This run uses the IHP SG13G2 PDK with a modified .lib file. The gates' delay, capacitance and power values were changed, so the results differ from those of the original IHP SG13G2. The other PDK files (.lef, .gds, wire RC) are unchanged.

$ cat src/rtl/weight_access_arbiter_if.sv
// Bundle of requester handshakes and weight-memory pins for weight_access_arbiter.
// The master modport is the requester/memory side; the slave modport is the arbiter.
interface weight_access_arbiter_if #(
    parameter int AW = 7
);
    logic          init_start;
    logic          rd_req;
    logic [AW-1:0] rd_addr;
    logic          wr_req;
    logic [AW-1:0] wr_addr;
    logic          rd_gnt;
    logic          rd_done;
    logic          wr_gnt;
    logic          wr_done;
    logic          init_busy;
    logic          mem_In;
    logic [AW-1:0] mem_Address;
    logic          mem_WE;
    logic          mem_en;
    logic          err;

    modport master (
        output init_start, rd_req, rd_addr, wr_req, wr_addr,
        input  rd_gnt, rd_done, wr_gnt, wr_done, init_busy,
        input  mem_In, mem_Address, mem_WE, mem_en, err
    );

    modport slave (
        input  init_start, rd_req, rd_addr, wr_req, wr_addr,
        output rd_gnt, rd_done, wr_gnt, wr_done, init_busy,
        output mem_In, mem_Address, mem_WE, mem_en, err
    );
endinterface

$ cat src/rtl/weight_access_arbiter.sv
// Weight-memory sequencer: init sweep, then read/write burst arbitration held for OP_LAT cycles.
// Optional macro WR_PRIORITY_EN: ties in IDLE always go to the write requester.
module weight_access_arbiter #(
    parameter int DEPTH  = 65,
    parameter int N      = 10,
    parameter int AW     = 7,
    parameter int OP_LAT = 2
) (
    input  logic                   i_clk,
    input  logic                   i_rst_n,
    weight_access_arbiter_if.slave io_bus
);
    localparam int IW = $clog2(DEPTH);
    localparam int OW = $clog2(OP_LAT + 1);
    localparam logic [IW-1:0] INIT_LAST = IW'(DEPTH - 1);
    localparam logic [OW-1:0] OP_LAST   = OW'(OP_LAT - 1);
    localparam logic [AW:0]   N_EXT     = (AW+1)'(N);
    localparam logic [AW:0]   DEPTH_EXT = (AW+1)'(DEPTH);
    localparam logic          SIDE_RD   = 1'b0;
    localparam logic          SIDE_WR   = 1'b1;

    typedef enum logic [1:0] {
        ST_INIT   = 2'd0,
        ST_IDLE   = 2'd1,
        ST_ACCESS = 2'd2,
        ST_RESP   = 2'd3
    } state_t;

    state_t        r_state;
    state_t        w_state_nxt;
    logic [IW-1:0] r_init_cnt;
    logic [IW-1:0] w_init_cnt_nxt;
    logic [OW-1:0] r_op_cnt;
    logic [OW-1:0] w_op_cnt_nxt;
    logic          r_side;
    logic          w_side_nxt;

    logic          w_req_any;
    logic          w_grant_side;
    logic [AW-1:0] w_grant_addr;
    logic          w_grant_bad;
    logic          w_take;

    logic          r_rd_gnt,    w_rd_gnt_nxt;
    logic          r_rd_done,   w_rd_done_nxt;
    logic          r_wr_gnt,    w_wr_gnt_nxt;
    logic          r_wr_done,   w_wr_done_nxt;
    logic          r_init_busy, w_init_busy_nxt;
    logic          r_mem_in,    w_mem_in_nxt;
    logic [AW-1:0] r_mem_addr,  w_mem_addr_nxt;
    logic          r_mem_we,    w_mem_we_nxt;
    logic          r_mem_en,    w_mem_en_nxt;
    logic          r_err,       w_err_nxt;

`ifndef WR_PRIORITY_EN
    logic          r_last_grant;

    // Round-robin history: remembers which side owned the memory last.
    always_ff @(posedge i_clk or negedge i_rst_n) begin
        if (!i_rst_n) begin
            r_last_grant <= SIDE_WR;
        end else if (w_take) begin
            r_last_grant <= w_grant_side;
        end else begin
            r_last_grant <= r_last_grant;
        end
    end
`endif

    // Request selection and address range check for the candidate grant.
    always_comb begin
        w_req_any    = io_bus.rd_req | io_bus.wr_req;
        w_grant_side = SIDE_RD;
        if (io_bus.rd_req && io_bus.wr_req) begin
`ifdef WR_PRIORITY_EN
            w_grant_side = SIDE_WR;
`else
            w_grant_side = ~r_last_grant;
`endif
        end else if (io_bus.wr_req) begin
            w_grant_side = SIDE_WR;
        end else begin
            w_grant_side = SIDE_RD;
        end
        w_grant_addr = (w_grant_side == SIDE_WR) ? io_bus.wr_addr : io_bus.rd_addr;
        w_grant_bad  = (({1'b0, w_grant_addr} + N_EXT) > DEPTH_EXT);
        w_take       = (r_state == ST_IDLE) && !io_bus.init_start && w_req_any;
    end

    // State and sequencing counters.
    always_ff @(posedge i_clk or negedge i_rst_n) begin
        if (!i_rst_n) begin
            r_state    <= ST_INIT;
            r_init_cnt <= {IW{1'b0}};
            r_op_cnt   <= {OW{1'b0}};
            r_side     <= SIDE_RD;
        end else begin
            r_state    <= w_state_nxt;
            r_init_cnt <= w_init_cnt_nxt;
            r_op_cnt   <= w_op_cnt_nxt;
            r_side     <= w_side_nxt;
        end
    end

    // Next-state logic; INIT leaves only after the busy flag has been up for DEPTH cycles.
    always_comb begin
        w_state_nxt = r_state;
        case (r_state)
            ST_INIT: begin
                if (r_init_busy && (r_init_cnt == INIT_LAST)) begin
                    w_state_nxt = ST_IDLE;
                end else begin
                    w_state_nxt = ST_INIT;
                end
            end
            ST_IDLE: begin
                if (io_bus.init_start) begin
                    w_state_nxt = ST_INIT;
                end else if (w_req_any) begin
                    w_state_nxt = w_grant_bad ? ST_RESP : ST_ACCESS;
                end else begin
                    w_state_nxt = ST_IDLE;
                end
            end
            ST_ACCESS: begin
                if (r_op_cnt == OP_LAST) begin
                    w_state_nxt = ST_RESP;
                end else begin
                    w_state_nxt = ST_ACCESS;
                end
            end
            ST_RESP: begin
                w_state_nxt = ST_IDLE;
            end
            default: begin
                w_state_nxt = ST_INIT;
            end
        endcase
    end

    // Output logic: next values of every registered output, derived from the next state.
    always_comb begin
        w_side_nxt      = w_take ? w_grant_side : r_side;
        w_init_cnt_nxt  = {IW{1'b0}};
        w_op_cnt_nxt    = {OW{1'b0}};
        if ((r_state == ST_INIT) && r_init_busy && (w_state_nxt == ST_INIT)) begin
            w_init_cnt_nxt = r_init_cnt + {{(IW-1){1'b0}}, 1'b1};
        end else begin
            w_init_cnt_nxt = {IW{1'b0}};
        end
        if ((r_state == ST_ACCESS) && (w_state_nxt == ST_ACCESS)) begin
            w_op_cnt_nxt = r_op_cnt + {{(OW-1){1'b0}}, 1'b1};
        end else begin
            w_op_cnt_nxt = {OW{1'b0}};
        end
        w_init_busy_nxt = (w_state_nxt == ST_INIT);
        w_mem_in_nxt    = (w_state_nxt == ST_INIT);
        w_mem_en_nxt    = (w_state_nxt == ST_ACCESS);
        w_rd_gnt_nxt    = ((w_state_nxt == ST_ACCESS) || (w_state_nxt == ST_RESP)) &&
                          (w_side_nxt == SIDE_RD);
        w_wr_gnt_nxt    = ((w_state_nxt == ST_ACCESS) || (w_state_nxt == ST_RESP)) &&
                          (w_side_nxt == SIDE_WR);
        w_rd_done_nxt   = (w_state_nxt == ST_RESP) && (w_side_nxt == SIDE_RD);
        w_wr_done_nxt   = (w_state_nxt == ST_RESP) && (w_side_nxt == SIDE_WR);
        // Address and direction only move on a real memory access, so they stay stable throughout.
        if (w_take && !w_grant_bad) begin
            w_mem_addr_nxt = w_grant_addr;
            w_mem_we_nxt   = w_grant_side;
        end else begin
            w_mem_addr_nxt = r_mem_addr;
            w_mem_we_nxt   = r_mem_we;
        end
        w_err_nxt = r_err | (w_take & w_grant_bad);
    end

    // Output registers.
    always_ff @(posedge i_clk or negedge i_rst_n) begin
        if (!i_rst_n) begin
            r_rd_gnt    <= 1'b0;
            r_rd_done   <= 1'b0;
            r_wr_gnt    <= 1'b0;
            r_wr_done   <= 1'b0;
            r_init_busy <= 1'b0;
            r_mem_in    <= 1'b0;
            r_mem_addr  <= {AW{1'b0}};
            r_mem_we    <= 1'b0;
            r_mem_en    <= 1'b0;
            r_err       <= 1'b0;
        end else begin
            r_rd_gnt    <= w_rd_gnt_nxt;
            r_rd_done   <= w_rd_done_nxt;
            r_wr_gnt    <= w_wr_gnt_nxt;
            r_wr_done   <= w_wr_done_nxt;
            r_init_busy <= w_init_busy_nxt;
            r_mem_in    <= w_mem_in_nxt;
            r_mem_addr  <= w_mem_addr_nxt;
            r_mem_we    <= w_mem_we_nxt;
            r_mem_en    <= w_mem_en_nxt;
            r_err       <= w_err_nxt;
        end
    end

    assign io_bus.rd_gnt      = r_rd_gnt;
    assign io_bus.rd_done     = r_rd_done;
    assign io_bus.wr_gnt      = r_wr_gnt;
    assign io_bus.wr_done     = r_wr_done;
    assign io_bus.init_busy   = r_init_busy;
    assign io_bus.mem_In      = r_mem_in;
    assign io_bus.mem_Address = r_mem_addr;
    assign io_bus.mem_WE      = r_mem_we;
    assign io_bus.mem_en      = r_mem_en;
    assign io_bus.err         = r_err;
endmodule

$ cat src/flat_wrapper.sv
// flat-port wrapper written by rule: the top's interface ports become plain ports
module weight_access_arbiter_flat 
#(
    parameter int DEPTH  = 65,
    parameter int N      = 10,
    parameter int AW     = 7,
    parameter int OP_LAT = 2
)
  (i_clk, i_rst_n, io_bus_init_start, io_bus_rd_req, io_bus_rd_addr, io_bus_wr_req, io_bus_wr_addr, io_bus_rd_gnt, io_bus_rd_done, io_bus_wr_gnt, io_bus_wr_done, io_bus_init_busy, io_bus_mem_In, io_bus_mem_Address, io_bus_mem_WE, io_bus_mem_en, io_bus_err);
  weight_access_arbiter_if #(.AW(AW)) io_bus_i ();
  input  logic i_clk;
  input  logic i_rst_n;
  input wire logic [$bits(io_bus_i.init_start)-1:0] io_bus_init_start;
  input wire logic [$bits(io_bus_i.rd_req)-1:0] io_bus_rd_req;
  input wire logic [$bits(io_bus_i.rd_addr)-1:0] io_bus_rd_addr;
  input wire logic [$bits(io_bus_i.wr_req)-1:0] io_bus_wr_req;
  input wire logic [$bits(io_bus_i.wr_addr)-1:0] io_bus_wr_addr;
  output wire logic [$bits(io_bus_i.rd_gnt)-1:0] io_bus_rd_gnt;
  output wire logic [$bits(io_bus_i.rd_done)-1:0] io_bus_rd_done;
  output wire logic [$bits(io_bus_i.wr_gnt)-1:0] io_bus_wr_gnt;
  output wire logic [$bits(io_bus_i.wr_done)-1:0] io_bus_wr_done;
  output wire logic [$bits(io_bus_i.init_busy)-1:0] io_bus_init_busy;
  output wire logic [$bits(io_bus_i.mem_In)-1:0] io_bus_mem_In;
  output wire logic [$bits(io_bus_i.mem_Address)-1:0] io_bus_mem_Address;
  output wire logic [$bits(io_bus_i.mem_WE)-1:0] io_bus_mem_WE;
  output wire logic [$bits(io_bus_i.mem_en)-1:0] io_bus_mem_en;
  output wire logic [$bits(io_bus_i.err)-1:0] io_bus_err;
  assign io_bus_i.init_start = io_bus_init_start;
  assign io_bus_i.rd_req = io_bus_rd_req;
  assign io_bus_i.rd_addr = io_bus_rd_addr;
  assign io_bus_i.wr_req = io_bus_wr_req;
  assign io_bus_i.wr_addr = io_bus_wr_addr;
  assign io_bus_rd_gnt = io_bus_i.rd_gnt;
  assign io_bus_rd_done = io_bus_i.rd_done;
  assign io_bus_wr_gnt = io_bus_i.wr_gnt;
  assign io_bus_wr_done = io_bus_i.wr_done;
  assign io_bus_init_busy = io_bus_i.init_busy;
  assign io_bus_mem_In = io_bus_i.mem_In;
  assign io_bus_mem_Address = io_bus_i.mem_Address;
  assign io_bus_mem_WE = io_bus_i.mem_WE;
  assign io_bus_mem_en = io_bus_i.mem_en;
  assign io_bus_err = io_bus_i.err;
  weight_access_arbiter #(.DEPTH(DEPTH), .N(N), .AW(AW), .OP_LAT(OP_LAT)) u_core (.i_clk(i_clk), .i_rst_n(i_rst_n), .io_bus(io_bus_i));
endmodule
$ cat config.mk
export PLATFORM = ihp-sg13g2
export DESIGN_NAME = weight_access_arbiter_flat
export DESIGN_NICKNAME = d
export VERILOG_FILES = /design/src/rtl/weight_access_arbiter_if.sv /design/src/rtl/weight_access_arbiter.sv /design/src/flat_wrapper.sv
export SDC_FILE = /design/constraint.sdc
export NUM_CORES = 1
export LEC_CHECK = 0
export ABC_AREA = 1
export BUFFER_PORTS_ARGS = -buffer_cell sg13g2_buf_2
export CAP_MARGIN = 25
export CORE_MARGIN = 35
export CORE_UTILIZATION = 40
export CTS_CLUSTER_SIZE = 5
export DETAILED_ROUTE_END_ITERATION = 6
export LIB_FILES = /design/modified/sg13g2_stdcell_typ_1p20V_25C.lib
export PLACE_DENSITY = 0.68
export SLEW_MARGIN = 15
export SYNTH_ARGS = -nofsm -noshare
export SYNTH_HDL_FRONTEND = slang
export SYNTH_SLANG_ARGS = --single-unit
export TNS_END_PERCENT = 5
$ cat constraint.sdc
create_clock -name i_clk -period 1.6 [get_ports i_clk]
set_input_delay 0.32 -clock i_clk [delete_from_list [all_inputs] [get_ports i_clk]]
set_output_delay 0.32 -clock i_clk [all_outputs]
set_load 0.005 [all_outputs]
$ cat ihp-sg13g2_excerpts/config.mk
# From ihp-sg13g2/config.mk (excerpt)
# The design's config.mk overrides what is set with ?=.
export DONT_USE_CELLS += \
sg13g2_lgcp_1 \
sg13g2_sighold \
sg13g2_slgcp_1 \
sg13g2_dfrbp_2
export IO_PLACER_V ?= Metal2
export IO_PLACER_H ?= Metal3
export MIN_ROUTING_LAYER    ?= Metal2
export MAX_ROUTING_LAYER    ?= Metal5
$ cat ihp-sg13g2_excerpts/tech.lef
# From ihp-sg13g2/lef/sg13g2_tech.lef (excerpt)
LAYER Metal2
  TYPE ROUTING ;
  DIRECTION VERTICAL ;
  PITCH 0.48 ;
  WIDTH 0.20 ;
END Metal2
LAYER Metal3
  TYPE ROUTING ;
  DIRECTION HORIZONTAL ;
  PITCH 0.42 ;
  WIDTH 0.20 ;
END Metal3
LAYER Metal4
  TYPE ROUTING ;
  DIRECTION VERTICAL ;
  PITCH 0.48 ;
  WIDTH 0.20 ;
END Metal4
LAYER Metal5
  TYPE ROUTING ;
  DIRECTION HORIZONTAL ;
  PITCH 0.42 ;
  WIDTH 0.20 ;
END Metal5
# From ihp-sg13g2/lef/sg13g2_stdcell.lef (excerpt)
SITE CoreSite
  CLASS CORE ;
  SIZE 0.48 BY 3.78 ;
END CoreSite
$ cat ihp-sg13g2_excerpts/setRC.tcl
# From ihp-sg13g2/setRC.tcl (excerpt)
# kohm/um and pF/um, for estimates until the routed wires are extracted.
set_layer_rc -layer Metal2 -resistance 2.53519E-03 -capacitance 1.69121E-04
set_layer_rc -layer Metal3 -resistance 1.54329E-03 -capacitance 1.82832E-04
set_layer_rc -layer Metal4 -resistance 6.31424E-04 -capacitance 1.66454E-04
set_layer_rc -layer Metal5 -resistance 6.84051E-04 -capacitance 8.57431E-05
set_wire_rc -signal -resistance 2.07259E-03 -capacitance 1.73072E-04
set_wire_rc -clock -resistance 2.48603E-03 -capacitance 1.44812E-04
$ cat ihp-sg13g2_excerpts/modified/cells.lib
/* modified .lib (not the original values) */
/* Excerpt of the modified library that the flow read. Cells: for some kinds of gate, the type with
   the most total area after synthesis of the first run. It also covers part of the worst setup path
   after layout of the first run. Some of that path's arcs have their delay table, with only the
   index points near the path's slews and loads. Further tables are examples, with their first few
   index points only. Other cells, attributes and tables are omitted. */
/* /design/modified/sg13g2_stdcell_typ_1p20V_25C.lib (modified) */
library (sg13g2_stdcell_typ_1p20V_25C) {
  delay_model : table_lookup;
  capacitive_load_unit (1,pf);
  leakage_power_unit : "1pW";
  time_unit : "1ns";
  voltage_unit : "1V";
  input_threshold_pct_fall : 50;
  input_threshold_pct_rise : 50;
  nom_voltage : 1.2;
  output_threshold_pct_fall : 50;
  output_threshold_pct_rise : 50;
  slew_lower_threshold_pct_fall : 20;
  slew_lower_threshold_pct_rise : 20;
  slew_upper_threshold_pct_fall : 80;
  slew_upper_threshold_pct_rise : 80;
  power_lut_template (POWER_7x7ds1) {
    variable_1 : input_transition_time;
    variable_2 : total_output_net_capacitance;
  }
  lu_table_template (TIMING_DELAY_7x7ds1) {
    variable_1 : input_net_transition;
    variable_2 : total_output_net_capacitance;
  }
  power_lut_template (passive_POWER_7x1ds1) {
    variable_1 : input_transition_time;
  }
  cell (sg13g2_a21oi_1) {
    area : 9.072;
    cell_leakage_power : 87.0025;
    pin (Y) {
      direction : "output";
      function : "!((A1*A2)+B1)";
      timing () {
        related_pin : "A2";
        timing_sense : negative_unate;
        timing_type : combinational;
        cell_rise (TIMING_DELAY_7x7ds1) {
          index_1 ("0.0966, 0.174");
          index_2 ("0.001, 0.0234");
          values ( \
            "0.0906057, 0.239404", \
            "0.109148, 0.269749" \
          );
        }
      }
    }
    pin (A1) {
      direction : "input";
      capacitance : 0.00331531;
      rise_capacitance : 0.00328451;
      fall_capacitance : 0.00334611;
    }
    pin (A2) {
      direction : "input";
      capacitance : 0.00335444;
      rise_capacitance : 0.0034054;
      fall_capacitance : 0.00330348;
    }
    pin (B1) {
      direction : "input";
      capacitance : 0.00316612;
      rise_capacitance : 0.00324368;
      fall_capacitance : 0.00308857;
    }
  }
  cell (sg13g2_and2_1) {
    area : 9.072;
    cell_leakage_power : 107.336;
    pin (X) {
      direction : "output";
      function : "(A*B)";
      timing () {
        related_pin : "A";
        timing_sense : positive_unate;
        timing_type : combinational;
        cell_rise (TIMING_DELAY_7x7ds1) {
          index_1 ("0.0186, 0.0966");
          index_2 ("0.001, 0.0234");
          values ( \
            "0.0543639, 0.110767", \
            "0.0807595, 0.137961" \
          );
        }
      }
    }
    pin (A) {
      direction : "input";
      capacitance : 0.00279682;
      rise_capacitance : 0.00279881;
      fall_capacitance : 0.00279481;
    }
    pin (B) {
      direction : "input";
      capacitance : 0.00278973;
      rise_capacitance : 0.00284845;
      fall_capacitance : 0.00273101;
    }
  }
  cell (sg13g2_buf_2) {
    area : 9.072;
    pin (X) {
      direction : "output";
      function : "A";
      timing () {
        related_pin : "A";
        timing_sense : positive_unate;
        timing_type : combinational;
        cell_fall (TIMING_DELAY_7x7ds1) {
          index_1 ("0.0186, 0.0966");
          index_2 ("0.001, 0.0468");
          values ( \
            "0.0744782, 0.149533", \
            "0.118741, 0.195382" \
          );
        }
      }
    }
    pin (A) {
      direction : "input";
      capacitance : 0.00238353;
      rise_capacitance : 0.00242333;
      fall_capacitance : 0.00234372;
    }
  }
  cell (sg13g2_buf_8) {
    area : 23.5872;
    cell_leakage_power : 380.98;
    pin (X) {
      direction : "output";
      function : "A";
    }
    pin (A) {
      direction : "input";
      capacitance : 0.00779486;
      rise_capacitance : 0.00792505;
      fall_capacitance : 0.00766468;
    }
  }
  cell (sg13g2_dfrbpq_1) {
    area : 48.9888;
    cell_leakage_power : 270.573;
    pin (Q) {
      direction : "output";
      function : "IQ";
      timing () {
        related_pin : "CLK";
        timing_sense : non_unate;
        timing_type : rising_edge;
        cell_rise (TIMING_DELAY_7x7ds1) {
          index_1 ("0.0186, 0.0966");
          index_2 ("0.001, 0.0234");
          values ( \
            "0.117234, 0.166167", \
            "0.145412, 0.194776" \
          );
        }
      }
    }
    pin (CLK) {
      direction : "input";
      capacitance : 0.00326822;
      rise_capacitance : 0.00350383;
      fall_capacitance : 0.00299334;
      internal_power () {
        rise_power (passive_POWER_7x1ds1) {
          index_1 ("0.0186, 0.0966");
          values ( \
            "0.0162388, 0.0156709" \
          );
        }
      }
    }
    pin (D) {
      direction : "input";
      capacitance : 0.00167515;
      rise_capacitance : 0.00166325;
      fall_capacitance : 0.00168707;
    }
    pin (RESET_B) {
      direction : "input";
      capacitance : 0.00600226;
      rise_capacitance : 0.00601398;
      fall_capacitance : 0.00599249;
    }
    ff (IQ,IQN) {
      clear : "RESET_B'";
      clocked_on : "CLK";
      next_state : "D";
    }
  }
  cell (sg13g2_inv_1) {
    area : 5.4432;
    cell_leakage_power : 41.5821;
    pin (Y) {
      direction : "output";
      function : "!(A)";
      internal_power () {
        related_pin : "A";
        rise_power (POWER_7x7ds1) {
          index_1 ("0.0186, 0.0966, 0.174");
          index_2 ("0.001, 0.0234, 0.039");
          values ( \
            "0.00135135, 0.00173775, 0.00173244", \
            "0.00135095, 0.00152266, 0.00159088", \
            "0.00151425, 0.00147308, 0.0015143" \
          );
        }
      }
    }
    pin (A) {
      direction : "input";
      capacitance : 0.00352696;
      rise_capacitance : 0.00359062;
      fall_capacitance : 0.00346332;
    }
  }
  cell (sg13g2_inv_2) {
    area : 7.2576;
    pin (Y) {
      direction : "output";
      function : "!(A)";
      timing () {
        related_pin : "A";
        timing_sense : negative_unate;
        timing_type : combinational;
        cell_rise (TIMING_DELAY_7x7ds1) {
          index_1 ("0.0186, 0.0966");
          index_2 ("0.001, 0.0468, 0.078");
          values ( \
            "0.0141266, 0.0665987, 0.100764", \
            "0.0265942, 0.100106, 0.135641" \
          );
        }
      }
    }
    pin (A) {
      direction : "input";
      capacitance : 0.0069801;
      rise_capacitance : 0.00710497;
      fall_capacitance : 0.00685522;
    }
  }
  cell (sg13g2_nand2_2) {
    area : 10.8864;
    pin (Y) {
      direction : "output";
      function : "!(A*B)";
      timing () {
        related_pin : "A";
        timing_sense : negative_unate;
        timing_type : combinational;
        cell_fall (TIMING_DELAY_7x7ds1) {
          index_1 ("0.0186, 0.0966");
          index_2 ("0.001, 0.0468");
          values ( \
            "0.0238727, 0.110499", \
            "0.0418512, 0.146101" \
          );
        }
      }
    }
    pin (A) {
      direction : "input";
      capacitance : 0.00766052;
      rise_capacitance : 0.00778738;
      fall_capacitance : 0.00753367;
    }
    pin (B) {
      direction : "input";
      capacitance : 0.00782699;
      rise_capacitance : 0.00815466;
      fall_capacitance : 0.00749931;
    }
  }
  cell (sg13g2_nand2b_1) {
    area : 9.072;
    cell_leakage_power : 66.8814;
    pin (Y) {
      direction : "output";
      function : "!(!A_N*B)";
    }
    pin (A_N) {
      direction : "input";
      capacitance : 0.00307179;
      rise_capacitance : 0.00311278;
      fall_capacitance : 0.0030308;
    }
    pin (B) {
      direction : "input";
      capacitance : 0.00414476;
      rise_capacitance : 0.00430688;
      fall_capacitance : 0.00398264;
    }
  }
  cell (sg13g2_nor2b_1) {
    area : 9.072;
    cell_leakage_power : 59.9187;
    pin (Y) {
      direction : "output";
      function : "!(A+!B_N)";
      timing () {
        related_pin : "A";
        timing_sense : negative_unate;
        timing_type : combinational;
        cell_fall (TIMING_DELAY_7x7ds1) {
          index_1 ("0.0966, 0.174");
          index_2 ("0.001, 0.0234");
          values ( \
            "0.0327402, 0.0910389", \
            "0.0414058, 0.117154" \
          );
        }
      }
      internal_power () {
        related_pin : "B_N";
        rise_power (POWER_7x7ds1) {
          index_1 ("0.0186, 0.0966, 0.174");
          index_2 ("0.001, 0.0234, 0.039");
          values ( \
            "0.00349267, 0.00362656, 0.003617", \
            "0.00341292, 0.0035843, 0.00365929", \
            "0.00338622, 0.00354363, 0.0035491" \
          );
        }
      }
    }
    pin (A) {
      direction : "input";
      capacitance : 0.00286501;
      rise_capacitance : 0.00293743;
      fall_capacitance : 0.00279259;
    }
    pin (B_N) {
      direction : "input";
      capacitance : 0.00222061;
      rise_capacitance : 0.00225021;
      fall_capacitance : 0.00219103;
    }
  }
  cell (sg13g2_o21ai_1) {
    area : 9.072;
    cell_leakage_power : 59.5208;
    pin (Y) {
      direction : "output";
      function : "!((A1+A2)*B1)";
      timing () {
        related_pin : "A1";
        timing_sense : negative_unate;
        timing_type : combinational;
        cell_rise (TIMING_DELAY_7x7ds1) {
          index_1 ("0.0186, 0.0966, 0.174");
          index_2 ("0.001, 0.0234");
          values ( \
            "0.0688467, 0.230336", \
            "0.0982087, 0.263713", \
            "0.117301, 0.292278" \
          );
        }
      }
    }
    pin (A1) {
      direction : "input";
      capacitance : 0.00337155;
      rise_capacitance : 0.00346418;
      fall_capacitance : 0.00327892;
    }
    pin (A2) {
      direction : "input";
      capacitance : 0.0033406;
      rise_capacitance : 0.00352754;
      fall_capacitance : 0.00315366;
    }
    pin (B1) {
      direction : "input";
      capacitance : 0.00320963;
      rise_capacitance : 0.00329962;
      fall_capacitance : 0.00311964;
    }
  }
  cell (sg13g2_or2_1) {
    area : 9.072;
    cell_leakage_power : 76.9797;
    pin (X) {
      direction : "output";
      function : "(A+B)";
      timing () {
        related_pin : "A";
        timing_sense : positive_unate;
        timing_type : combinational;
        cell_rise (TIMING_DELAY_7x7ds1) {
          index_1 ("0.0186, 0.0966, 0.174");
          index_2 ("0.001, 0.0234");
          values ( \
            "0.0687674, 0.149256", \
            "0.114107, 0.195234", \
            "0.143346, 0.225534" \
          );
        }
      }
    }
    pin (A) {
      direction : "input";
      capacitance : 0.00328344;
      rise_capacitance : 0.00327087;
      fall_capacitance : 0.00329599;
    }
    pin (B) {
      direction : "input";
      capacitance : 0.00305517;
      rise_capacitance : 0.00312412;
      fall_capacitance : 0.00298621;
    }
  }
  cell (sg13g2_xnor2_1) {
    area : 14.5152;
    cell_leakage_power : 151.918;
    pin (Y) {
      direction : "output";
      function : "!(A^B)";
      timing () {
        related_pin : "A";
        timing_sense : non_unate;
        timing_type : combinational;
        cell_rise (TIMING_DELAY_7x7ds1) {
          index_1 ("0.0186, 0.0966");
          index_2 ("0.001, 0.0234");
          values ( \
            "0.041885, 0.14354", \
            "0.0630921, 0.168309" \
          );
        }
      }
    }
    pin (A) {
      direction : "input";
      capacitance : 0.00657749;
      rise_capacitance : 0.00661633;
      fall_capacitance : 0.00653866;
    }
    pin (B) {
      direction : "input";
      capacitance : 0.00595332;
      rise_capacitance : 0.00597824;
      fall_capacitance : 0.0059284;
    }
  }
}
(results with the modified .lib)
## After elaboration in Yosys (flattened, before gate mapping)

Index checks and enable logic that the tools add are counted.

- $lt $le $gt $ge: 1
- Eq/ne operators: 7
- Reduce and logical (&&, ||, !) cells: 17
- Add/subtract/negate cells: 3
- Muxes and demuxes: 12
- Bitwise logic cells: 5

Operator list:

| cell | count |
|---|---|
| $mux W7 | 2 |
| $logic_and A1 B1 Y1 | 12 |
| $add A7 B4 Y8 const B | 1 |
| $eq A2 B2 Y1 const B | 4 |
| $gt A8 B7 Y1 const B | 1 |
| $pmux W2 S4 | 1 |
| $add A7 B1 Y7 const B | 1 |
| $eq A7 B7 Y1 const B | 1 |
| $mux W1 | 6 |
| $mux W2 | 3 |
| $eq A2 B1 Y1 const B | 2 |
| $logic_not A2 Y1 | 2 |
| $add A2 B1 Y2 const B | 1 |
| $logic_not A1 Y1 | 2 |
| $not A1 Y1 | 2 |
| $or A1 B1 Y1 | 2 |
| $and A1 B1 Y1 | 1 |
| $logic_or A1 B1 Y1 | 1 |

- Output and inout port bits: 16
- Logic and storage cells: 59
- Bits in registers: 28
- Input port bits: 19

## Depth between registers and ports, before layout

Gate-level depths: netlist of the first run.

- Depth in word-level cells: 12
- Mapped depth: 12
- Depth with buffers taken out: 11

## Least setup slack after synthesis of the first run

Ideal clock, no wire load.

- Kind: input to register
- Start: input io_bus_rd_req
- End: register u_core.r_mem_addr[4], in the netlist u_core.io_bus.mem_Address[4]
- Setup time: 0.090 ns
- Arrival: 0.998 ns
- Data required time: 1.510 ns
- Path buffers: 2
- Path slack: 0.512 ns
- Cell stages on the path: 10
- Cell sequence: inv_2 -> nor2_2 -> nor2b_2 -> buf_8 -> nand2_2 -> o21ai_1 -> nor2_2 -> nand2_2 -> buf_8 -> a21o_1

- Longest elaborated chain between the ends: 7
- Elaborated cells on any way between the ends: 9
- Classes of those cells: add/sub (1); order compare (1); mux (2); bitwise (1); reduce/logical (4)

RTL lines:

| what | line | text |
|---|---|---|
| start, declared | flat_wrapper.sv:14 | `input wire logic [$bits(io_bus_i.rd_req)-1:0] io_bus_rd_req;` |
| $logic_and A1 B1 Y1 | weight_access_arbiter.sv:74 | `if (io_bus.rd_req && io_bus.wr_req) begin` |
| $mux W1 | weight_access_arbiter.sv:74 |  |
| $mux W7 | weight_access_arbiter.sv:85 | `w_grant_addr = (w_grant_side == SIDE_WR) ? io_bus.wr_addr : io_bus.rd_addr;` |
| $add A7 B4 Y8 | weight_access_arbiter.sv:86 | `w_grant_bad = (({1'b0, w_grant_addr} + N_EXT) > DEPTH_EXT);` |
| $gt A8 B7 Y1 | weight_access_arbiter.sv:86 |  |
| $logic_not A1 Y1 | weight_access_arbiter.sv:166 | `if (w_take && !w_grant_bad) begin` |
| $logic_and A1 B1 Y1 | weight_access_arbiter.sv:166 |  |
| end signal, assigned | weight_access_arbiter.sv:185 | `r_mem_addr <= {AW{1'b0}};` |
| end signal, assigned | weight_access_arbiter.sv:196 | `r_mem_addr <= w_mem_addr_nxt;` |
| end, declared | weight_access_arbiter.sv:50 | `logic [AW-1:0] r_mem_addr, w_mem_addr_nxt;` |

Several ways; a longest one is shown, not always the timed one.
A chain may end at the register's enable or synchronous reset.

## Final worst setup path of the first run

- Start: input io_bus_rd_req
- End: register u_core.r_mem_addr[1], in the netlist u_core.io_bus.mem_Address[1]

The elaborated chain is that of the path after synthesis.

## Cells and area after synthesis of the first run, for the excerpt's cell types

Cells by type:

| cell type | count | area of all instances (µm²) |
|---|---|---|
| dfrbpq_1 | 28 | 1,371.7 |
| nor2b_1 | 18 | 163.3 |
| inv_1 | 26 | 141.5 |
| a21oi_1 | 8 | 72.6 |
| xnor2_1 | 4 | 58.1 |
| buf_8 | 2 | 47.2 |
| nand2b_1 | 4 | 36.3 |
| o21ai_1 | 4 | 36.3 |
| nand2_2 | 3 | 32.7 |
| and2_1 | 1 | 9.1 |
| or2_1 | 1 | 9.1 |
| inv_2 | 1 | 7.3 |
| types not in the excerpt (11) | 42 | 395.5 |
| total | 142 | 2,380.5 |

## Cell delays on the worst setup path of the routed design of the first run

With extracted wires. A load is pins plus wire; the timer also models wire resistance, so a delay can differ from the table's value at that load.

- Kind: input to register
- Arrival at the input port: 0.3200 ns

Arcs:

| cell type | arc | transitions | wire delay to the input (ns) | slew at the input (ns) | fanout | load (pF) | arc delay (ns) |
|---|---|---|---|---|---|---|---|
| buf_2 | A->X | fall->fall | 0.0001 | 0.0002 | 2 | 0.0113 | 0.0808 |
| inv_2 | A->Y | fall->rise | 0.0001 | 0.0355 | 1 | 0.0062 | 0.0232 |
| nor2_2 | B->Y | rise->fall | 0.0000 | 0.0179 | 4 | 0.0192 | 0.0318 |
| nor2b_2 | A->Y | fall->rise | 0.0002 | 0.0336 | 7 | 0.0324 | 0.0986 |
| nor2b_1 | A->Y | rise->fall | 0.0003 | 0.1124 | 1 | 0.0041 | 0.0430 |
| nor2_1 | B->Y | fall->rise | 0.0000 | 0.0280 | 2 | 0.0119 | 0.0787 |
| nor3_2 | A->Y | rise->fall | 0.0001 | 0.0862 | 2 | 0.0155 | 0.0566 |
| nor2_2 | B->Y | fall->rise | 0.0002 | 0.0378 | 2 | 0.0143 | 0.0596 |
| nand2_2 | A->Y | rise->fall | 0.0001 | 0.0601 | 7 | 0.0265 | 0.0867 |
| buf_1 | A->X | fall->fall | 0.0004 | 0.0853 | 8 | 0.0339 | 0.1957 |
| a21oi_1 | A2->Y | fall->rise | 0.0005 | 0.1349 | 1 | 0.0070 | 0.1412 |

- Arrival: 1.2181 ns
- Data required time: 1.7367 ns
- Path slack: 0.5186 ns

(results with the modified .lib)
==> out/metrics.cfg, run 1 <==
[cts]
h-tree-depth = 2
clock_path_buffers = 2
numCtsBuffers = 5
root_buffer = buf_4
tritoncts = built
cts_sinks = 28
hold_buffers = 0
insertion_delay_ns = 0.24
post-cts-setup-buffer-count = 0
clk_pin_slew_ns = 0.06
cts_resized = 0

[timing]
finalSetupTns_ns = 0
fmax_ghz = 0.9247
drv_slew = 0
worst_pin_slew_ns = 0.3169
rsz0062_at_grt = false
layout_min_cycle_time_ns = 1.081
hold_viol_final = 0
period_share_pct = 67.59
skew_ns = 0.002417
setup_viol = 0
drv_fanout = 0
layout_setup_ws_ns = 0.5186
slew_headroom_pct = 87.36

[global_route]
grt_max_degree = 9
antenna_found_initial = 0
grt_pass1_wl_um = 6991
overflow = 0
grt_use_total_pct = 2.903
grt_pass1_vias = 1083

[critical_path]
cpMaxStageDelayCell = buf_1
cpPeakStageDelay_ns = 0.20
crit_required_ns = 1.74
end_kind = register
r2r_slack_ns = 0.54
crit_fanout = 8
crit_path_start_kind = input pin
cpMostUsedCell = nor2_2
critical-path-top-delay-family = simple AND/OR/NAND/NOR gates
cp_cell_sequence = buf_2, inv_2, nor2_2, nor2b_2, nor2b_1, nor2_1, nor3_2, nor2_2, nand2_2, buf_1, a21oi_1
cp_num_buf_inv = 3
critPathArrivalTime_ns = 1.22
crit_type = in -> reg

[power]
switching_share_pct = 18.28
p_leak_uw = 0.09633
p_int_uw = 2057
p_clk_share_pct = 9.6
power_density_nw_per_um2 = 917.6
p_switching_uw = 460.1
comb_power_share_pct = 17.2
total_power_uw = 2517
power_frac_seq_pct = 73.3
vdd_ir_drop_max_uv = 5521

[floorplanning]
fp-row-count = 19
die_x_um = 147.1
io_pins = 35
die_area_um2 = 21650
core_area_um2 = 5516
die_h_um = 147.1
n_tap_cell = 0
initial_core_util_pct = 43.16

[placement]
dp.cells = 178
io_buffers = 34
gp_congestion = 0.5039
dpl.hpwl_um = 3915
dp_slack_ns = 0.2735

[drt]
wl_per_cell_um = 25.07
drt_pass1_iterations = 4
detail-route-antenna-nets = 0
vias_per_cell = 5.355
wirelength_um = 4587
drc = 0
drtIter0Drc = 44
dr_total_vias = 980

[run_status]
status = finished clean

[logic_synthesis]
yosys_warnings = 1
syn_inst = 142
synth_comb_area_leader = simple AND/OR/NAND/NOR gates
synth_seq_area_share_pct = 57.62
synthMuxAreaShare_pct = 0
synth_seq_cells = 28
yosys.area_share.simple_pct = 24.16
ys_types = 23
avgSynthCellArea_um2 = 16.76
synth_compound_area_share_pct = 6.630
synth-xor-area-share_pct = 3.049
syn-num-nets = 161
syn_area_um2 = 2380

[cells_and_area]
layout_common_cells = 34 x buf_2, 28 x dfrbpq_1, 26 x inv_1
drive_gt1_share_pct = 27.32
layout_commonest_cell = buf_2
final_nets = 204
instances_no_fill = 183
seqCellArea_um2 = 1372
antennaDiodeCount = 0
num-fill-cells = 322
syn2layout_area_growth_pct = 15.24
multiInputGateArea_um2 = 805.6

[hold_path]
hold_path_class = reg -> reg

[job]
maxCapViolations = 0

## layout make-up
cell class                      instances  share of cell area, %
Multi-Input combinational cell         84                  29.37
Inverter                               27                  5.423
Timing Repair Buffer                   39                  12.57
Clock buffer                            5                  2.646
Sequential cell                        28                  50.00
## worst register-to-register path, stage by stage, from the launching register on
cell and delay [ns]:
dfrbpq_1 0.16, nor2_2 0.04, nor2b_2 0.10, nor2b_1 0.04
nor2_1 0.08, nor3_2 0.06, nor2_2 0.06, nand2_2 0.09
buf_1 0.20, a21oi_1 0.14
## through the flow
step	cell area, µm²	hold WS, ns	util [%]
floorplan	2380	0.1982	-
global placement	2671	0.2071	48.42
detailed placement	2671	0.2073	48.42
CTS	2743	0.2205	49.74
global route	2743	0.2254	49.74
finish	2743	0.2175	49.74
## final timing paths
kind,end,startpoint,cells after the start
hold / removal,u_core.io_bus.mem_Address[6]$_DFFE_PN0P_,u_core.io_bus.mem_Address[6]$_DFFE_PN0P_,1
hold reg to reg,u_core.io_bus.mem_Address[6]$_DFFE_PN0P_,u_core.io_bus.mem_Address[6]$_DFFE_PN0P_,1
max in group asynchronous,u_core.r_init_cnt[2]$_DFF_PN0_,i_rst_n,2
min in group asynchronous,u_core.r_side$_DFF_PN0_,i_rst_n,1
setup / recovery,u_core.io_bus.mem_Address[1]$_DFFE_PN0P_,io_bus_rd_req,11
setup reg to reg,u_core.io_bus.mem_Address[1]$_DFFE_PN0P_,u_core.r_last_grant$_DFFE_PN1P_,9
## cell families (layout without fill, tap and decap cells)
logic type      Yosys count  after routing
xor+xnor                  5              5
buf+inv                  30             71
compound gates           16             16
flops                    28             28
simple gates             63             63
## power groups by stage
| stage | sequential [µW] | clock [µW] | combinational (µW) |
|---|---|---|---|
| CTS | 1850 | 250 | 445 |
| global placement | 1870 | 0 | 430 |
| finish | 1840 | 240 | 433 |
| detailed placement | 1870 | 0 | 443 |
| global route | 1850 | 271 | 493 |
| floorplan | 1860 | 0 | 262 |
## state kept, by name, indices dropped and copies added, names as in the netlist
signal                     count
u_core.r_init_cnt              7
u_core.io_bus.rd_gnt           1
u_core.io_bus.mem_en           1
u_core.io_bus.init_busy        1
u_core.io_bus.err              1
u_core.io_bus.wr_gnt           1
u_core.io_bus.rd_done          1
u_core.io_bus.mem_Address      7
u_core.io_bus.wr_done          1
u_core.r_op_cnt                2
u_core.r_side                  1
u_core.r_last_grant            1
u_core.io_bus.mem_WE           1
u_core.r_state                 2
## synthesized netlist by cell type
| library cell | n | share of area (%) |
|---|---|---|
| a21o_1 | 3 | 1.6 |
| a21oi_1 | 8 | 3.0 |
| a22oi_1 | 1 | 0.46 |
| and2_1 | 1 | 0.38 |
| buf_1 | 1 | 0.30 |
| buf_8 | 2 | 2.0 |
| dfrbpq_1 | 28 | 58 |
| inv_1 | 26 | 5.9 |
| inv_2 | 1 | 0.30 |
| nand2_1 | 4 | 1.2 |
| nand2_2 | 3 | 1.4 |
| nand2b_1 | 4 | 1.5 |
| nand3_1 | 3 | 1.1 |
| nor2_1 | 14 | 4.3 |
| nor2_2 | 3 | 1.4 |
| nor2b_1 | 18 | 6.9 |
| nor2b_2 | 1 | 0.53 |
| nor3_1 | 8 | 3.0 |
| nor3_2 | 3 | 2.1 |
| o21ai_1 | 4 | 1.5 |
| or2_1 | 1 | 0.38 |
| xnor2_1 | 4 | 2.4 |
| xor2_1 | 1 | 0.61 |
## metal layers
| metal | global-route usage (%) | routed length [µm] |
|---|---|---|
| Metal3 | 5.072 | 2150 |
| Metal2 | 6.694 | 2415 |
| Metal4 | 0 | 21 |
| Metal5 | 0 | 0 |
Power figures use the tool's default switching activity.
==> run 2, diff against run 1 <==
clock period = 1 ns   (was 1.6 ns; I/O delays follow)
(results with the modified .lib)
==> out/metrics.cfg, run 2 (synthesized netlist as in run 1, its figures left out) <==
[drt]
dr_total_vias = 1009  ; +3.0%
wl_metal4_um = 52  ; +150%
wirelength_metal2_um = 2683  ; +11%
vias_per_cell = 5.148  ; -3.9%
wl_metal3_um = 2032  ; -5.5%
detail-route-antenna-nets = 0  ; unchanged
wl_per_cell_um = 24.33  ; -2.9%
wirelength_um = 4768  ; +3.9%
drc = 0  ; unchanged
drtIter0Drc = 54  ; +23%
drt_pass1_iterations = 4  ; unchanged

[global_route]
grt_pass1_wl_um = 7200  ; +3.0%
overflow = 0  ; unchanged
grt_max_degree = 9  ; unchanged
antenna_found_initial = 0  ; unchanged
grt_use_total_pct = 3.057  ; +0.15 points
grt_pass1_vias = 1073  ; -0.92%

[timing]
fmax_ghz = 1.079
skew_ns = 0.004474  ; +0.002057 ns
slew_headroom_pct = 93.30  ; +5.9 points
drv_slew = 0  ; unchanged
setup_viol = 0  ; unchanged
holdWs_ns = 0.2197  ; +0.002187 ns
worst_pin_slew_ns = 0.1681  ; -0.1488 ns
drv_fanout = 0  ; unchanged
rsz0062_at_grt = true
hold_viol_final = 0  ; unchanged
layout_min_cycle_time_ns = 0.9269
period_share_pct = 92.69
layout_setup_ws_ns = 0.07308  ; -0.4455 ns

[floorplanning]
core_area_um2 = 5516  ; unchanged
die_h_um = 147.1  ; unchanged
fp-row-count = 19  ; unchanged
die_x_um = 147.1  ; unchanged
io_pins = 35  ; unchanged
n_tap_cell = 0  ; unchanged
initial_core_util_pct = 43.16  ; unchanged
die_area_um2 = 21650  ; unchanged

[cts]
numCtsBuffers = 5  ; unchanged
h-tree-depth = 2  ; unchanged
root_buffer = buf_4
clk_pin_slew_ns = 0.06  ; about the same
clock_path_buffers = 2  ; unchanged
insertion_delay_ns = 0.24  ; about the same
cts_sinks = 28  ; unchanged
tritoncts = built

[critical_path]
crit_type = reg -> reg
crit_fanout = 7  ; -1
path_depth = 7  ; -4
cp-endpoint = u_core.io_bus.mem_Address[5]$_DFFE_PN0P_
cpMaxStageDelayCell = dfrbpq_1
r2r_end = u_core.io_bus.mem_Address[5]$_DFFE_PN0P_
crit_required_ns = 1.16  ; -0.58 ns
critical-path-top-delay-family = simple AND/OR/NAND/NOR gates
cpPeakStageDelay_ns = 0.16  ; -0.04 ns
crit_path_start = u_core.r_last_grant$_DFFE_PN1P_
crit_path_start_kind = register
reg2reg_depth = 7  ; -2
cpMostUsedCell = nor2_2
rr_startpoint = u_core.r_last_grant$_DFFE_PN1P_
end_kind = register
cp_num_buf_inv = 1  ; -2
cp_cell_sequence = nor2_2, nor2b_2, o21ai_1, nor2_2, nand2_2, buf_1, a21o_1
critPathArrivalTime_ns = 1.09  ; -0.13 ns
r2r_slack_ns = 0.07  ; -0.47 ns

[power]
power_frac_seq_pct = 72.7  ; -0.6 points
power_density_nw_per_um2 = 1405  ; +53%
p_clk_share_pct = 9.5  ; about the same
total_power_uw = 4067  ; +62%
p_int_uw = 3321  ; +61%
switching_share_pct = 18.36  ; +0.080 points
comb_power_share_pct = 17.8  ; +0.6 points
p_switching_uw = 746.7  ; +62%
vdd_ir_drop_max_uv = 8773  ; +59%
p_leak_uw = 0.09142  ; -5.1%

[cells_and_area]
antennaDiodeCount = 0  ; unchanged
syn2layout_area_growth_pct = 21.65
instances_no_fill = 196  ; +7.1%
drive_gt1_share_pct = 29.08  ; +1.8 points
layout_common_cells = 34 x buf_2, 28 x dfrbpq_1, 26 x inv_1
final_area_um2 = 2896  ; +5.6%
layout_commonest_cell = buf_2
final_nets = 217  ; +6.4%

[placement]
dp_slack_ns = -0.1091  ; -0.3826 ns
dp.cells = 189  ; +6.2%
dpl.hpwl_um = 4069  ; +3.9%
post_dp_cell_area_um2 = 2798  ; +4.8%
gp_congestion = 0.5131  ; +1.8%
io_buffers = 34  ; unchanged

[job]
maxCapViolations = 0  ; unchanged

[hold_path]
hold_path_class = reg -> reg

[run_status]
status = finished clean

==> run 2: worst min-delay path by stage <==
stage / startpoint / endpoint / slack [ns] / depth (start not counted)
floorplan: u_core.r_op_cnt[0]$_DFF_PN0_ / u_core.r_op_cnt[0]$_DFF_PN0_ / 0.20 / 1
global placement: u_core.io_bus.mem_Address[6]$_DFFE_PN0P_ / u_core.io_bus.mem_Address[6]$_DFFE_PN0P_ / 0.21 / 1
detailed placement: u_core.r_op_cnt[0]$_DFF_PN0_ / u_core.r_op_cnt[0]$_DFF_PN0_ / 0.21 / 1
CTS: io_bus_init_start / u_core.r_last_grant$_DFFE_PN1P_ / 0.22 / 5
global route: i_rst_n / u_core.io_bus.mem_WE$_DFFE_PN0P_ / 0.23 / 1
finish: u_core.io_bus.mem_Address[6]$_DFFE_PN0P_ / u_core.io_bus.mem_Address[6]$_DFFE_PN0P_ / 0.22 / 1
==> run 2: what timing repair did <==
action,CTS,global route
gates resized for setup,0,3
setup endpoints to repair,0,15
hold buffers,0,0
setup buffers,0,2
==> run 2: final cells by class <==
cell class	count	area, µm²
fill	330	2620
sequential	28	1372
multi-input combinational	84	816.5
timing repair buffer	52	486.3
inverter	27	148.8
clock buffer	5	72.58
==> run 2: per-stage QoR <==
step	utilization [%]	setup TNS, ns
floorplan	-	0
finish	52.50	0
global placement	50.72	-0.05054
CTS	52.04	0
detailed placement	50.72	-1.196
global route	52.50	-0.06568
==> run 2: power by group through the flow <==
stage	clock network [µW]	logic [µW]	registers [µW]
after floorplan	0	418	2980
after global placement	0	727	2990
after detailed placement	0	746	3000
after CTS	401	750	2960
after global routing	430	832	2970
final	387	725	2960
==> run 2: layer usage <==
metal   GRT usage (%)  part of all wire, %
Metal2          7.589                   56
Metal3          4.910                   43
Metal4              0                  1.1
Metal5              0                    0
==> run 2: worst register-to-register path, delay by kind of cell, from the launching register on <==
kind | cells | stage delay (ns)
flops | 1 | 0.16
buf+inv | 1 | 0.12
simple gates | 4 | 0.30
compound gates | 2 | 0.26
==> run 3, diff against run 2 <==
CAP_MARGIN = default   (was 25)
CORE_ASPECT_RATIO = 0.8   (was default)
(results with the modified .lib)
==> out/metrics.cfg, run 3 (synthesized netlist as in run 1, its figures left out) <==
[cts]
clock_path_buffers = 2  ; unchanged
hold_buffers = 0  ; unchanged
insertion_delay_ns = 0.25  ; about the same
root_buffer = buf_4
cts_sinks = 28  ; unchanged
clk_pin_slew_ns = 0.06  ; about the same
numCtsBuffers = 5  ; unchanged
tritoncts = built
h-tree-depth = 2  ; unchanged

[placement]
post_dp_cell_area_um2 = 2801  ; +0.13%
dpl.hpwl_um = 3925  ; -3.5%
gp_congestion = 0.4781  ; -6.8%
io_buffers = 34  ; unchanged
dp_slack_ns = -0.09420  ; +0.01490 ns

[power]
p_leak_uw = 0.09237  ; +1.0%
power_density_nw_per_um2 = 1403  ; about the same
vdd_ir_drop_max_uv = 10780  ; +23%

[timing]
drv_fanout = 0  ; unchanged
drv_slew = 0  ; unchanged
layout_setup_ws_ns = 0.06998  ; -0.003096 ns
worst_pin_slew_ns = 0.1840  ; +0.01592 ns
layout_min_cycle_time_ns = 0.9300  ; +0.003096 ns
skew_ns = 0.004776  ; +0.0003019 ns
setup_viol = 0  ; unchanged
slew_headroom_pct = 92.66  ; -0.63 points
period_share_pct = 93.00  ; +0.31 points
fmax_ghz = 1.075  ; -0.33%
rsz0062_at_grt = true
holdWs_ns = 0.1985  ; -0.02126 ns
hold_viol_final = 0  ; unchanged

[global_route]
antenna_found_initial = 0  ; unchanged
overflow = 0  ; unchanged
grt_pass1_wl_um = 7034  ; -2.3%
grt_max_degree = 9  ; unchanged
grt_pass1_vias = 1068  ; -0.47%
grt_use_total_pct = 2.999  ; -0.058 points

[drt]
dr_total_vias = 1013  ; +0.40%
wl_per_cell_um = 23.20  ; -4.6%
drt_pass1_iterations = 4  ; unchanged
drtIter0Drc = 61  ; +13%
wirelength_um = 4663  ; -2.2%
detail-route-antenna-nets = 0  ; unchanged
drc = 0  ; unchanged
vias_per_cell = 5.040  ; -2.1%

[floorplanning]
die_h_um = 139  ; -5.5%
initial_core_util_pct = 43.12  ; about the same
die_area_um2 = 21720  ; +0.31%
core_area_um2 = 5521  ; about the same
die_x_um = 156.3  ; +6.2%
io_pins = 35  ; unchanged
fp-row-count = 17  ; -2
n_tap_cell = 0  ; unchanged

[cells_and_area]
layout_common_cells = 37 x buf_2, 27 x dfrbpq_1, 26 x inv_1
num-fill-cells = 320  ; -3.0%
antennaDiodeCount = 0  ; unchanged
final_area_um2 = 2912  ; +0.56%
layout_commonest_cell = buf_2
syn2layout_area_growth_pct = 22.33
drive_gt1_share_pct = 28.86  ; -0.23 points
final_nets = 222  ; +2.3%
multiInputGateArea_um2 = 812.9  ; -0.44%
seqCellArea_um2 = 1374  ; +0.13%

[critical_path]
cpMostUsedCell = nor2_2
end_kind = register
critPathArrivalTime_ns = 1.10  ; about the same
crit_required_ns = 1.17  ; about the same
cpPeakStageDelay_ns = 0.15  ; about the same
cp_cell_sequence = nor2_2, nor2b_2, nor2b_1, nor2_2, nor3_2, nor2_2, nand2_2, buf_4, nor2_1, a21o_1
cpMaxStageDelayCell = dfrbpq_2
crit_type = reg -> reg
cp_num_buf_inv = 1  ; unchanged
critical-path-top-delay-family = simple AND/OR/NAND/NOR gates
crit_fanout = 7  ; unchanged
crit_path_start_kind = register

[job]
maxCapViolations = 0  ; unchanged

[hold_path]
hold_path_class = in -> async

[run_status]
status = finished clean

==> run 3: cell count changes in the layout (fill, tap and decap cells not counted) <==
cell      before  now
dfrbpq_2       0    1
dfrbpq_1      28   27
nor2_2         6    5
buf_2         34   37
nor2_1        11   12
buf_8          2    1
buf_1         14   18
buf_4          7    6
==> run 3: final timing paths <==
check / start / end / slack, ns / cells past startpoint
max in group asynchronous: i_rst_n / u_core.r_init_cnt[5]$_DFF_PN0_ / 0.54 / 2
worst min register to register: u_core.io_bus.mem_Address[6]$_DFFE_PN0P_ / u_core.io_bus.mem_Address[6]$_DFFE_PN0P_ / 0.21 / 1
worst min-delay path: i_rst_n / u_core.io_bus.mem_Address[4]$_DFFE_PN0P_ / 0.20 / 1
min in group i_clk: io_bus_rd_addr[0] / u_core.io_bus.mem_Address[0]$_DFFE_PN0P_ / 0.21 / 4
worst max-delay path: u_core.r_last_grant$_DFFE_PN1P_ / u_core.io_bus.mem_Address[4]$_DFFE_PN0P_ / 0.07 / 10
worst max register to register: u_core.r_last_grant$_DFFE_PN1P_ / u_core.io_bus.mem_Address[4]$_DFFE_PN0P_ / 0.07 / 10
==> run 3: worst reg2reg max path, stage by stage (launching register included) <==
cell      delay, ns
dfrbpq_2       0.15
nor2_2         0.07
nor2b_2        0.06
nor2b_1        0.07
nor2_2         0.04
nor3_2         0.10
nor2_2         0.05
nand2_2        0.05
buf_4          0.12
nor2_1         0.03
a21o_1         0.11
==> run 3: area by class of cell <==
class	count	share of cell area [%]
inverter	27	5.109
timing repair buffer	57	17.32
sequential	28	47.17
clock buffer	5	2.492
multi-input combinational	84	27.91
==> run 3: stage by stage <==
stage           TNS, ns  power (µW)  utilization, %  std cells
2_1_floorplan         0        3401               -        142
3_3_place_gp    -0.1386        3727           50.74        193
3_5_place_dp    -0.8907        3753           50.74        193
4_1_cts               0        4124           52.05        198
5_1_grt        -0.07336        4272           52.74        201
6_report              0        4086           52.74        201
==> run 3: layer usage <==
metal,global-route usage [%],vias up,wire length (µm)
Metal4,0,0,28
Metal5,0,-,0
Metal1,-,577,-
Metal2,8.363,424,2887
Metal3,4.051,12,1747
==> run 3: power breakdown <==
| part | internal [µW] | switching, µW |
|---|---|---|
| sequential | 2850 | 102 |
| clock | 155 | 235 |
| combinational | 328 | 412 |
| total | 3340 | 748 |
==> run 3: timing repair <==
item / in CTS / in global routing
setup buffers: 0 / 3
gates resized for setup: 0 / 3
endpoints found under the setup margin: 0 / 11
endpoints found under the hold margin: 0 / 0
